## src/rtl/div_iter.sv

```systemverilog
//------------------------------------------------------------------------------
// Module   : div_iter
// Purpose  : Iterative radix-2 restoring divider for RV64M/RV32M DIV/REM ops
//            (incl. W forms) with valid/ready issue/writeback and tag passthru.
// Revision : 1.0 - initial release
//------------------------------------------------------------------------------
`default_nettype none

module div_iter #(
    parameter int XLEN      = 64,
    parameter int SUPPORT_W = 1,
    parameter int TAG_WIDTH = 4
) (
    input  logic                 CLK,
    input  logic                 RST,
    input  logic                 issue_valid,
    output logic                 issue_ready,
    input  logic [3:0]           issue_op,
    input  logic [XLEN-1:0]      issue_A,
    input  logic [XLEN-1:0]      issue_B,
    input  logic [TAG_WIDTH-1:0] issue_tag,
    input  logic                 kill,
    output logic                 wb_valid,
    input  logic                 wb_ready,
    output logic [XLEN-1:0]      wb_data,
    output logic [TAG_WIDTH-1:0] wb_tag
);

    localparam bit              c_W_EN  = (XLEN == 64) && (SUPPORT_W != 0);
    localparam int              c_CW    = $clog2(XLEN);
    localparam logic [XLEN-1:0] c_MIN_X = XLEN'(1) << (XLEN - 1);
    localparam logic [XLEN-1:0] c_MIN_W = ~(XLEN'(32'h7FFF_FFFF));

    typedef enum logic [1:0] {
        IDLE = 2'd0,
        ITER = 2'd1,
        FIX  = 2'd2,
        DONE = 2'd3
    } state_t;

    state_t                 r_state_q, w_state_d;
    logic [c_CW-1:0]        r_cnt_q, w_cnt_d;
    logic [XLEN-1:0]        r_rem_q, w_rem_d;
    logic [XLEN-1:0]        r_quo_q, w_quo_d;
    logic [XLEN-1:0]        r_dvs_q, w_dvs_d;
    logic                   r_qneg_q, w_qneg_d;
    logic                   r_rneg_q, w_rneg_d;
    logic                   r_is_rem_q, w_is_rem_d;
    logic                   r_is_w_q, w_is_w_d;
    logic                   r_wb_valid_q, w_wb_valid_d;
    logic [XLEN-1:0]        r_wb_data_q, w_wb_data_d;
    logic [TAG_WIDTH-1:0]   r_wb_tag_q, w_wb_tag_d;

    logic                   w_accept, w_is_w, w_uns, w_rem, w_div_fam;
    logic [XLEN-1:0]        w_a_sx, w_a_zx, w_b_sx, w_b_zx;
    logic [XLEN-1:0]        w_a, w_b, w_a_mag, w_b_mag;
    logic                   w_sa, w_sb, w_dz, w_ovf;
    logic [XLEN-1:0]        w_special;
    logic [XLEN:0]          w_rem_sh, w_diff;
    logic                   w_qbit;
    logic [XLEN-1:0]        w_fix_sel, w_fix_val, w_fix_sx;
    logic                   w_fix_neg;

    assign issue_ready = (r_state_q == IDLE) & ~kill & ~RST;
    assign w_accept    = issue_valid & issue_ready;

    assign w_is_w    = issue_op[3] & c_W_EN;
    assign w_div_fam = issue_op[2];
    assign w_rem     = issue_op[1];
    assign w_uns     = issue_op[0];

    // 32-bit extension is only meaningful on a 64-bit datapath.
    generate
        if (XLEN > 32) begin : g_wide
            assign w_a_sx   = {{(XLEN-32){issue_A[31]}}, issue_A[31:0]};
            assign w_a_zx   = {{(XLEN-32){1'b0}},        issue_A[31:0]};
            assign w_b_sx   = {{(XLEN-32){issue_B[31]}}, issue_B[31:0]};
            assign w_b_zx   = {{(XLEN-32){1'b0}},        issue_B[31:0]};
            assign w_fix_sx = {{(XLEN-32){w_fix_val[31]}}, w_fix_val[31:0]};
        end else begin : g_narrow
            assign w_a_sx   = issue_A;
            assign w_a_zx   = issue_A;
            assign w_b_sx   = issue_B;
            assign w_b_zx   = issue_B;
            assign w_fix_sx = w_fix_val;
        end
    endgenerate

    assign w_a     = w_is_w ? (w_uns ? w_a_zx : w_a_sx) : issue_A;
    assign w_b     = w_is_w ? (w_uns ? w_b_zx : w_b_sx) : issue_B;
    assign w_sa    = ~w_uns & w_a[XLEN-1];
    assign w_sb    = ~w_uns & w_b[XLEN-1];
    assign w_a_mag = w_sa ? (~w_a + XLEN'(1)) : w_a;
    assign w_b_mag = w_sb ? (~w_b + XLEN'(1)) : w_b;
    assign w_dz    = (w_b == '0);
    assign w_ovf   = ~w_uns & (w_a == (w_is_w ? c_MIN_W : c_MIN_X)) & (&w_b);

    // Results that bypass the iteration; W remainder-by-zero is A[31:0] sign-extended.
    always_comb begin
        w_special = '0;
        if (w_div_fam) begin
            if (w_dz)
                w_special = w_rem ? (w_is_w ? w_a_sx : issue_A) : '1;
            else if (w_ovf)
                w_special = w_rem ? '0 : w_a;
        end
    end

    // One restoring step: the dividend streams out of the top of r_quo_q.
    assign w_rem_sh = {r_rem_q, r_quo_q[XLEN-1]};
    assign w_diff   = w_rem_sh - {1'b0, r_dvs_q};
    assign w_qbit   = ~w_diff[XLEN];

    assign w_fix_sel = r_is_rem_q ? r_rem_q : r_quo_q;
    assign w_fix_neg = r_is_rem_q ? r_rneg_q : r_qneg_q;
    assign w_fix_val = w_fix_neg ? (~w_fix_sel + XLEN'(1)) : w_fix_sel;

    always_comb begin
        w_state_d    = r_state_q;
        w_cnt_d      = r_cnt_q;
        w_rem_d      = r_rem_q;
        w_quo_d      = r_quo_q;
        w_dvs_d      = r_dvs_q;
        w_qneg_d     = r_qneg_q;
        w_rneg_d     = r_rneg_q;
        w_is_rem_d   = r_is_rem_q;
        w_is_w_d     = r_is_w_q;
        w_wb_valid_d = r_wb_valid_q;
        w_wb_data_d  = r_wb_data_q;
        w_wb_tag_d   = r_wb_tag_q;

        case (r_state_q)
            IDLE: begin
                if (w_accept) begin
                    w_wb_tag_d = issue_tag;
                    w_is_rem_d = w_rem;
                    w_is_w_d   = w_is_w;
                    if (!w_div_fam || w_dz || w_ovf) begin
                        w_wb_data_d  = w_special;
                        w_wb_valid_d = 1'b1;
                        w_state_d    = DONE;
                    end else begin
                        w_dvs_d   = w_b_mag;
                        w_quo_d   = w_is_w ? (w_a_mag << (XLEN - 32)) : w_a_mag;
                        w_rem_d   = '0;
                        w_qneg_d  = w_sa ^ w_sb;
                        w_rneg_d  = w_sa;
                        w_cnt_d   = w_is_w ? c_CW'(31) : c_CW'(XLEN - 1);
                        w_state_d = ITER;
                    end
                end
            end
            ITER: begin
                w_rem_d = w_qbit ? w_diff[XLEN-1:0] : w_rem_sh[XLEN-1:0];
                w_quo_d = {r_quo_q[XLEN-2:0], w_qbit};
                if (r_cnt_q == '0) begin
                    w_state_d = FIX;
                end else begin
                    w_cnt_d = r_cnt_q - c_CW'(1);
                end
            end
            FIX: begin
                w_wb_data_d  = r_is_w_q ? w_fix_sx : w_fix_val;
                w_wb_valid_d = 1'b1;
                w_state_d    = DONE;
            end
            DONE: begin
                if (wb_ready) begin
                    w_wb_valid_d = 1'b0;
                    w_state_d    = IDLE;
                end
            end
            default: w_state_d = IDLE;
        endcase

        if (kill) begin
            w_state_d    = IDLE;
            w_wb_valid_d = 1'b0;
        end
    end

    always_ff @(posedge CLK) begin
        if (RST) begin
            r_state_q    <= IDLE;
            r_cnt_q      <= '0;
            r_rem_q      <= '0;
            r_quo_q      <= '0;
            r_dvs_q      <= '0;
            r_qneg_q     <= 1'b0;
            r_rneg_q     <= 1'b0;
            r_is_rem_q   <= 1'b0;
            r_is_w_q     <= 1'b0;
            r_wb_valid_q <= 1'b0;
            r_wb_data_q  <= '0;
            r_wb_tag_q   <= '0;
        end else begin
            r_state_q    <= w_state_d;
            r_cnt_q      <= w_cnt_d;
            r_rem_q      <= w_rem_d;
            r_quo_q      <= w_quo_d;
            r_dvs_q      <= w_dvs_d;
            r_qneg_q     <= w_qneg_d;
            r_rneg_q     <= w_rneg_d;
            r_is_rem_q   <= w_is_rem_d;
            r_is_w_q     <= w_is_w_d;
            r_wb_valid_q <= w_wb_valid_d;
            r_wb_data_q  <= w_wb_data_d;
            r_wb_tag_q   <= w_wb_tag_d;
        end
    end

    assign wb_valid = r_wb_valid_q;
    assign wb_data  = r_wb_data_q;
    assign wb_tag   = r_wb_tag_q;

endmodule

`default_nettype wire

```

## config.mk

```make
export PLATFORM = ihp-sg13g2
export DESIGN_NAME = div_iter
export DESIGN_NICKNAME = d
export VERILOG_FILES = /design/src/rtl/div_iter.sv
export SDC_FILE = /design/constraint.sdc
export NUM_CORES = 1
export LEC_CHECK = 0
export BUFFER_PORTS_ARGS = -buffer_cell sg13g2_buf_2
export CAP_MARGIN = 20
export CORE_ASPECT_RATIO = 1.75
export CORE_MARGIN = 25
export CORE_UTILIZATION = 39
export CTS_CLUSTER_SIZE = 4
export DETAILED_ROUTE_END_ITERATION = 12
export HOLD_SLACK_MARGIN = 0.05
export PLACE_DENSITY_LB_ADDON = 0.1
export SLEW_MARGIN = 40
export SYNTH_ARGS = -nofsm -noshare
export SYNTH_HDL_FRONTEND = slang
export SYNTH_SLANG_ARGS = --single-unit
```

## constraint.sdc

```tcl
create_clock -name CLK -period 6.55 [get_ports CLK]
set_clock_uncertainty 0.1 [all_clocks]
set_input_delay 0.3275 -clock CLK [delete_from_list [all_inputs] [get_ports CLK]]
set_output_delay 0.3275 -clock CLK [all_outputs]
set_load 0.05 [all_outputs]
```

==> out/qor.yml, run 1 <==
outcome:
  status: "finished, violations left"
  violations: "fanout limit"
detailed_routing:
  drtPass1Iterations: 5
  drt_wl_total_um: 120700
  vias: 24400
  drc: 0
  drt-initial-drc-count: 1879
  avgRoutedWirePerCell_um: 31.66
  ant_nets: 0
  via_per_inst: 6.399
critical_path:
  path_delay_family: "buffers and inverters"
  end_kind: "flop"
  cp.required_ns: 6.64
  worst_setup_path_start_kind: "flop"
  cp_max_fo: 8
  critPathMaxStageDelay_ns: 0.27
  cp_cell_sequence: "buf_1 > buf_1 > buf_1 > buf_1 > buf_1 > buf_1 > buf_1 > buf_1 > buf_1 > mux2_1 > nor4_1 > nand3_1 > nor3_1 > and2_1 > nand3b_1 > nor2_1 > nor2_1 > xnor2_1 > a22oi_1 > a221oi_1"
  worst-path-buf-inv: 9
  worstPathArrival_ns: 4.08
  critPathSlowestCell: "nor4_1"
  crit_path_frequent_cell: "buf_1"
  critPathKind: "reg -> reg"
sta:
  fin_ws_ns: 2.559
  final.min_clock_period_ns: 3.991
  setup_viol: 0
  drv_fanout: 1
  hold_viol_final: 0
  period_share_pct: 60.92
  tightest_slew_ns: 0.7309
  relSlewSlack_pct: 70.85
  setup_tns_ns: 0
  rsz0062_at_grt: "false"
  hold_ws_ns: 0.1955
  fmax_mhz: 250.6
  slew_violations: 0
yosys:
  syn_area_mm2: 0.04298
  synthTopCellsByCount: "nor2_1 (467), buf_1 (332), a21oi_1 (303)"
  yosysSeqAreaShare_pct: 31.11
  ys_seq_elements: 273
  synth.top_cell.area_share_pct: 31.11
  syn_area_per_cell_um2: 12.71
  syn_inst: 3383
  synth.area.top_cells: "dfrbpq_1 (31%), nor2_1 (7.9%), xnor2_1 (7.2%)"
  synth_ff_type: "dfrbpq_1"
  synth_top_area_cell: "dfrbpq_1"
  ys_types: 38
  synth_most_common_cell: "nor2_1"
  ys_warn_count: 1
cts:
  clk_path_buf_depth: 3
  cts_setup_buffers: 0
  cts_tree: "built"
  clk_pin_slew_worst_paths_ns: 0.02
  cts.htree.levels: 4
  insertion_delay_ns: 0.34
  numCtsBuffers: 86
  cts_root_buf: "buf_16"
  cts.sinks: 273
global_route:
  grt_max_degree: 17
  grt_pass1_vias: 23660
  grt.total_usage_pct: 10.64
  antenna_found_initial: 0
  gr-total-overflow: 0
  grt_first_pass_wirelength_um: 177000
floorplanning:
  dieHeight_um: 489.2
  fp.dieW_um: 301.0
  io_pins: 211
  rows: 115
  dieArea_mm2: 0.1472
  floorplan.initialDensity_pct: 39.54
  core_mm2: 0.1087
  nWellTaps: 0
placement:
  pre_cts_slack_ns: 2.363
  hpwl_um: 101100
  portBuffers: 210
  gp_congestion: 0.5543
pwr:
  powerDensity_mw_per_mm2: 243.4
  ir_drop_mv: 16.70
  p_leak_nw: 3922
  power.total_mw: 12.07
worst_hold_path:
  holdCritPathClass: "reg -> reg"
finish:
  syn2layout_area_growth_pct: 15.36
  n_antenna_cell: 0
  layout-drive-gt1-share_pct: 9.465
  fillers: 6805
  fin_nets: 3944
job:
  maxCapViolations: 0
-- state kept, by name, indices dropped and copies added (netlist names) --
name,count
r_qneg_q,1
wb_tag,4
r_is_rem_q,1
r_cnt_q,6
r_dvs_q,64
r_state_q,2
wb_data,64
r_rneg_q,1
r_is_w_q,1
r_quo_q,64
wb_valid,1
r_rem_q,64
-- area by class of cell --
cell class | count | area [um2] | area share, %
Multi-Input combinational cell | 2537 | 25070 | 50.55
Sequential cell | 273 | 13370 | 26.97
Clock buffer | 97 | 4400 | 8.873
Timing Repair Buffer | 479 | 3921 | 7.907
Tie cell | 273 | 1981 | 3.996
Inverter | 153 | 832.8 | 1.679
Clock inverter | 2 | 12.70 | 0.02561
-- worst min-delay path, stage by stage (launching register included) --
cell and delay [ns]:
dfrbpq_1 0.17, nand2_1 0.04, a21oi_1 0.05
-- path summary, 6_finish.rpt --
check,from,end,slack [ns],depth (start not counted)
setup / recovery,r_is_rem_q,wb_data[62],2.56,20
hold / removal,wb_tag[0],wb_tag[0],0.20,2
hold reg to reg,wb_tag[0],wb_tag[0],0.20,2
setup reg to reg,r_is_rem_q,wb_data[62],2.56,20
-- repair_timing --
item	4_1_cts	5_1_grt
resized for setup	0	0
hold endpoints to repair	6	0
hold buffers	7	0
-- per-layer routing --
metal	track usage, %	wire length [um]
Metal2	26.24	60070
Metal3	15.37	49440
Metal4	2.283	11220
Metal5	0	6
-- where the power goes --
group	internal [mW]	total, mW	switching (mW)
logic	2.63	6.47	3.85
registers	2.51	2.68	0.175
clock network	2.14	2.91	0.768
total	7.28	12.1	4.79
-- kinds of logic after synthesis --
logic type                synth area share, %
muxes                                   1.562
other                                 0.01688
buffers and inverters                   10.56
DFF                                     31.11
AOI/OAI and AO/OA                       19.25
xor gates and xnor gates                9.692
and+or+nand+nor                         27.81
-- metrics by stage --
step / std cells / util (%) / area (um2)
final: 3814 / 45.61 / 49590
after global routing: 3814 / 45.61 / 49590
after CTS: 3814 / 45.61 / 49590
after detailed placement: 3708 / 41.45 / 45060
after global placement: 3708 / 41.45 / 45060
after floorplan: 3655 / - / 44960
-- placed cells by master, fill, tap and decap left out, types with 116 or more instances in the layout --
master,count
dfrbpq_1,273
buf_1,262
nor2_1,467
nand2_1,270
tiehi,273
a221oi_1,137
o21ai_1,275
nand2b_1,116
nor3_1,164
xnor2_1,214
a21oi_1,303
inv_1,154
buf_2,210
Note: power is estimated with default switching activity, not from simulation.
==> run 2: changes to the inputs <==
==> constraint.sdc (replaced) <==
create_clock -name CLK -period 3.5 [get_ports CLK]
set_clock_uncertainty 0.1 [all_clocks]
set_input_delay 0.175 -clock CLK [delete_from_list [all_inputs] [get_ports CLK]]
set_output_delay 0.175 -clock CLK [all_outputs]
set_load 0.05 [all_outputs]
==> run 2 against run 1 <==
- the flow finishes with violations (fanout limit, setup timing)
- hold slack got worse by 0.089 ns
- final cell count increased by 3.7%
- design area increased by 3.5%
==> out/qor.yml, run 2 (synthesis gave the netlist of run 1 again) <==
placement:
  place_area_mm2: 0.04558
  hpwl_um: 102000
  placed_cells: 3757
  gp_congestion: 0.5725
  pre_cts_slack_ns: 0.1406
  portBuffers: 210
finish:
  final_cells: 3955
  final_common_cell: "nor2_1"
  fin_nets: 4085
  final_core_util_pct: 47.19
  fillers: 6728
  layout_common_cells: "nor2_1 (467), buf_1 (315), a21oi_1 (303)"
  layout-drive-gt1-share_pct: 10.04
  syn2layout_area_growth_pct: 19.35
  finish.instance_area_mm2: 0.05130
  n_antenna_cell: 0
detailed_routing:
  drc: 0
  drt-initial-drc-count: 1787
  via_per_inst: 6.317
  ant_nets: 0
  metal3_length_um: 50070
  wirelength_metal2_um: 60940
  wl_metal4_um: 12280
  drt_wl_total_um: 123400
  drtPass1Iterations: 5
  vias: 24990
  avgRoutedWirePerCell_um: 31.19
outcome:
  status: "finished, violations left"
  violations: "fanout limit, setup timing"
worst_hold_path:
  holdCritPathClass: "in -> reg"
floorplanning:
  dieArea_mm2: 0.1472
  nWellTaps: 0
  fp.dieW_um: 301.0
  floorplan.initialDensity_pct: 39.54
  dieHeight_um: 489.2
  core_mm2: 0.1087
  rows: 115
  io_pins: 211
sta:
  setup_viol: 1
  fmax_mhz: 277.0
  tightest_slew_ns: 0.5248
  final.min_clock_period_ns: 3.610
  relSlewSlack_pct: 79.07
  fin_ws_ns: -0.1103
  slew_violations: 0
  hold_viol_final: 0
  drv_fanout: 1
  period_share_pct: 103.2
pwr:
  power.total_mw: 23.37
  p_leak_nw: 3840
  ir_drop_mv: 41.89
  powerDensity_mw_per_mm2: 455.5
cts:
  cts.htree.levels: 4
  numCtsBuffers: 86
  cts_tree: "built"
  clk_pin_slew_worst_paths_ns: 0.02
  cts_root_buf: "buf_16"
  clk_path_buf_depth: 3
  cts.sinks: 273
  insertion_delay_ns: 0.33
job:
  maxCapViolations: 0
critical_path:
  crit_path_frequent_cell: "buf_1"
  critPathKind: "in -> reg"
  end_kind: "flop"
  worstPathArrival_ns: 3.71
  rrSetupSlack_ns: 0.31
  cp.required_ns: 3.60
  worst_setup_path_start_kind: "input pin"
  cp_max_fo: 4
  critPathSlowestCell: "dlygate4sd3_1"
  critPathMaxStageDelay_ns: 0.36
global_route:
  grt_max_degree: 17
  grt_pass1_vias: 24060
  grt.total_usage_pct: 10.77
  antenna_found_initial: 0
  grt_first_pass_wirelength_um: 178600
  gr-total-overflow: 0
run 2: area by class of cell:
cell class                 count  area [um2]  share of cell area (%)
multi-input combinational   2537       25080                   48.88
sequential                   273       13370                   26.07
tie                          273        1981                   3.862
inverter                     153       832.8                   1.623
clock buffer                  97        4400                   8.576
clock inverter                 2       12.70                 0.02476
timing repair buffer         620        5625                   10.96
run 2: where the power goes:
group / switching (mW) / internal (mW)
Sequential: 0.320 / 4.69
Combinational: 7.32 / 5.54
Clock: 1.49 / 4.01
run 2: repair_timing:
| item | in CTS | in global routing |
|---|---|---|
| resized for setup | 0 | 5 |
| hold buffers | 61 | 0 |
| endpoints found under the setup margin | 0 | 122 |
| setup buffers | 0 | 38 |
| hold endpoints to repair | 59 | 0 |
run 2: routing by layer:
layer   share of wire, %  vias up  track usage (%)
Metal1                 -    12430                -
Metal4                10       15            2.437
Metal3                41     1060            15.55
Metal2                49    11480            26.41
Metal5             0.049        -                0
run 2: worst max-delay path, delay by kind of cell:
family	cells	cell delay, ns
buf+inv	32	2.59
simple gates	6	0.74
xor+xnor	1	0.12
compound gates	1	0.07
run 2: per-stage QoR:
| step | hold WS (ns) | setup TNS (ns) |
|---|---|---|
| finish | 0.1061 | -0.1103 |
| global placement | 0.1879 | 0 |
| detailed placement | 0.1878 | 0 |
| CTS | 0.05036 | 0 |
| floorplan | 0.1777 | 0 |
| global route | 0.05428 | -0.1647 |
run 2: path summary, 6_finish.rpt:
path,from,end,depth (start not counted)
min,issue_A[12],wb_data[12],4
min reg2reg,wb_tag[3],wb_tag[3],2
max,issue_B[2],r_dvs_q[10],40
max reg2reg,r_is_rem_q,wb_data[63],16
==> run 3: changes to the inputs <==
--- a/config.mk
+++ b/config.mk
@@ -5,6 +5,7 @@
 export SDC_FILE = /design/constraint.sdc
 export NUM_CORES = 1
 export LEC_CHECK = 0
+export ABC_AREA = 1
 export BUFFER_PORTS_ARGS = -buffer_cell sg13g2_buf_2
 export CAP_MARGIN = 20
 export CORE_ASPECT_RATIO = 1.75
==> run 3 against run 2 <==
- the run still ends with fanout limit, setup timing unresolved
- register-to-register slack got worse by 1.2 ns
- flip-flop and latch count unchanged
- non-clock buffer count is 577 higher
- global-route usage increased by 2.1 points
- design area rose by 16%
- via count up 16%
- first-iteration DRC count rose by 37%
- sequential share of layout area decreased by 3.5 points
- die area decreased by 1.1%
- total power is 37% lower
- final cell count rose by 24%
- largest power group is now the clock network
==> out/qor.yml, run 3 <==
yosys:
  syn_area_mm2: 0.04245
  yosysSeqAreaShare_pct: 31.51
  ys_types: 38
  syn_area_per_cell_um2: 11.83
  synth.area.top_cells: "dfrbpq_1 (32%), a21oi_1 (12%), o21ai_1 (9.4%)"
  synth.top_cell.area_share_pct: 31.51
  synth_most_common_cell: "a21oi_1"
  syn_inst: 3587
  ys_seq_elements: 273
  synth_top_area_cell: "dfrbpq_1"
  synth_ff_type: "dfrbpq_1"
  ys_warn_count: 1
  synthTopCellsByCount: "a21oi_1 (575), nand2_1 (453), inv_1 (443)"
global_route:
  grt.total_usage_pct: 12.87
  grt_first_pass_wirelength_um: 209000
  antenna_found_initial: 0
  gr-total-overflow: 0
  grt_max_degree: 17
  grt_pass1_vias: 27270
finish:
  final_cells: 4906
  n_antenna_cell: 0
  syn2layout_area_growth_pct: 39.93
  final_core_util_pct: 54.96
  fin_nets: 5032
  finish.instance_area_mm2: 0.05940
  layout-drive-gt1-share_pct: 17.75
  layout_common_cells: "buf_1 (784), a21oi_1 (465), o21ai_1 (439)"
  final_common_cell: "buf_1"
floorplanning:
  rows: 115
  floorplan.initialDensity_pct: 39.27
  dieArea_mm2: 0.1456
  nWellTaps: 0
  fp.dieW_um: 299.4
  dieHeight_um: 486.4
  io_pins: 211
  core_mm2: 0.1081
detailed_routing:
  drtPass1Iterations: 5
  drt_wl_total_um: 145300
  vias: 28860
  drt-initial-drc-count: 2451
  via_per_inst: 5.883
  avgRoutedWirePerCell_um: 29.62
  ant_nets: 0
  drc: 0
worst_hold_path:
  holdCritPathClass: "in -> reg"
cts:
  clk_pin_slew_worst_paths_ns: 0.02
  numCtsBuffers: 86
  cts.htree.levels: 4
  cts_root_buf: "buf_16"
  insertion_delay_ns: 0.33
  clk_path_buf_depth: 3
  cts.sinks: 273
  cts_tree: "built"
critical_path:
  crit_path_frequent_cell: "nand2_2"
  critPathMaxStageDelay_ns: 0.23
  critPathKind: "reg -> reg"
  worst_setup_path_start_kind: "flop"
  cp_max_fo: 7
  worstPathArrival_ns: 4.53
  end_kind: "flop"
  critPathSlowestCell: "dfrbpq_2"
  cp.required_ns: 3.60
sta:
  hold_viol_final: 0
  period_share_pct: 126.4
  fin_ws_ns: -0.9249
  rsz0062_at_grt: "true"
  relSlewSlack_pct: 79.03
  final.min_clock_period_ns: 4.425
  slew_violations: 0
  fmax_mhz: 226.0
  drv_fanout: 1
  setup_viol: 265
  tightest_slew_ns: 0.5258
placement:
  place_area_mm2: 0.05001
  portBuffers: 210
  hpwl_um: 114600
  gp_congestion: 0.5326
  pre_cts_slack_ns: -0.6592
  placed_cells: 4465
pwr:
  swShare_pct: 28.43
  ir_drop_mv: 10.22
  combPwrFrac_pct: 31.1
  p_leak_nw: 3380
  clockPowerShare_pct: 37.5
  powerDensity_mw_per_mm2: 248.5
  p_int_mw: 10.56
  seq_power_share_pct: 31.3
  p_switching_mw: 4.197
outcome:
  status: "finished, violations left"
  violations: "fanout limit, setup timing"
job:
  maxCapViolations: 0
run 3: per-layer routing:
layer | up-vias | track usage, % | wire length (um)
Metal1 | 14310 | - | -
Metal2 | 13070 | 34.69 | 77410
Metal3 | 1474 | 16.04 | 51260
Metal4 | 10 | 2.962 | 16590
Metal5 | - | 0 | 61
run 3: final cells by class:
cell class / instances / area [um2]
Multi-Input combinational cell: 2600 / 24840
Fill cell: 6521 / 48680
Clock buffer: 101 / 4429
Timing Repair Buffer: 1197 / 12110
Sequential cell: 273 / 13380
Clock inverter: 2 / 12.70
Tie cell: 273 / 1981
Inverter: 460 / 2647
run 3: power by group through the flow:
stage               registers [mW]  clock network [mW]  logic, mW
floorplan                     4.69                   0       2.30
global placement              4.65                   0       3.74
detailed placement            4.66                   0       3.75
CTS                           4.63                5.54       4.07
global route                  4.65                5.70       5.01
finish                        4.63                5.54       4.60
run 3: per-stage QoR:
stage	total power, mW	TNS [ns]	hold WS (ns)
finish	14.76	-68.69	0.1089
global route	15.35	-152.49	0.05483
CTS	14.24	-50.73	0.05081
detailed placement	8.402	-141.75	0.1785
global placement	8.395	-128.90	0.1792
floorplan	6.995	-46.78	0.1693
run 3: repair_timing:
item,4_1_cts,5_1_grt
endpoints found under the setup margin,265,266
endpoints found under the hold margin,24,0
resized for setup,46,277
hold buffers,21,0
setup buffers,308,153
pin swaps,29,93
run 3: critical path: cells and delay by family (launching register included):
| kind | cells | cell delay (ns) |
|---|---|---|
| compound gates | 3 | 0.30 |
| flops | 1 | 0.23 |
| buf+inv | 3 | 0.21 |
| simple gates | 36 | 3.45 |
run 3: final timing paths:
path | start | endpoint | slack [ns] | cells past startpoint
worst max-delay path | r_is_rem_q | wb_data[62] | -0.92 | 42
worst min-delay path | issue_B[19] | r_dvs_q[19] | 0.11 | 4
worst max register to register | r_is_rem_q | wb_data[62] | -0.92 | 42
worst min register to register | wb_data[15] | wb_data[15] | 0.18 | 2
run 3: cell families (layout without fill, tap and decap cells):
| group | count (synthesis) | in the layout | share of synthesized area [%] |
|---|---|---|---|
| and+or+nand+nor | 1325 | 1325 | 25.56 |
| DFF | 273 | 273 | 31.51 |
| AOI/OAI and AO/OA | 1099 | 1099 | 24.03 |
| other | 1 | 273 | 0.01710 |
| buffers and inverters | 713 | 1760 | 12.87 |
| xor gates and xnor gates | 176 | 176 | 6.018 |
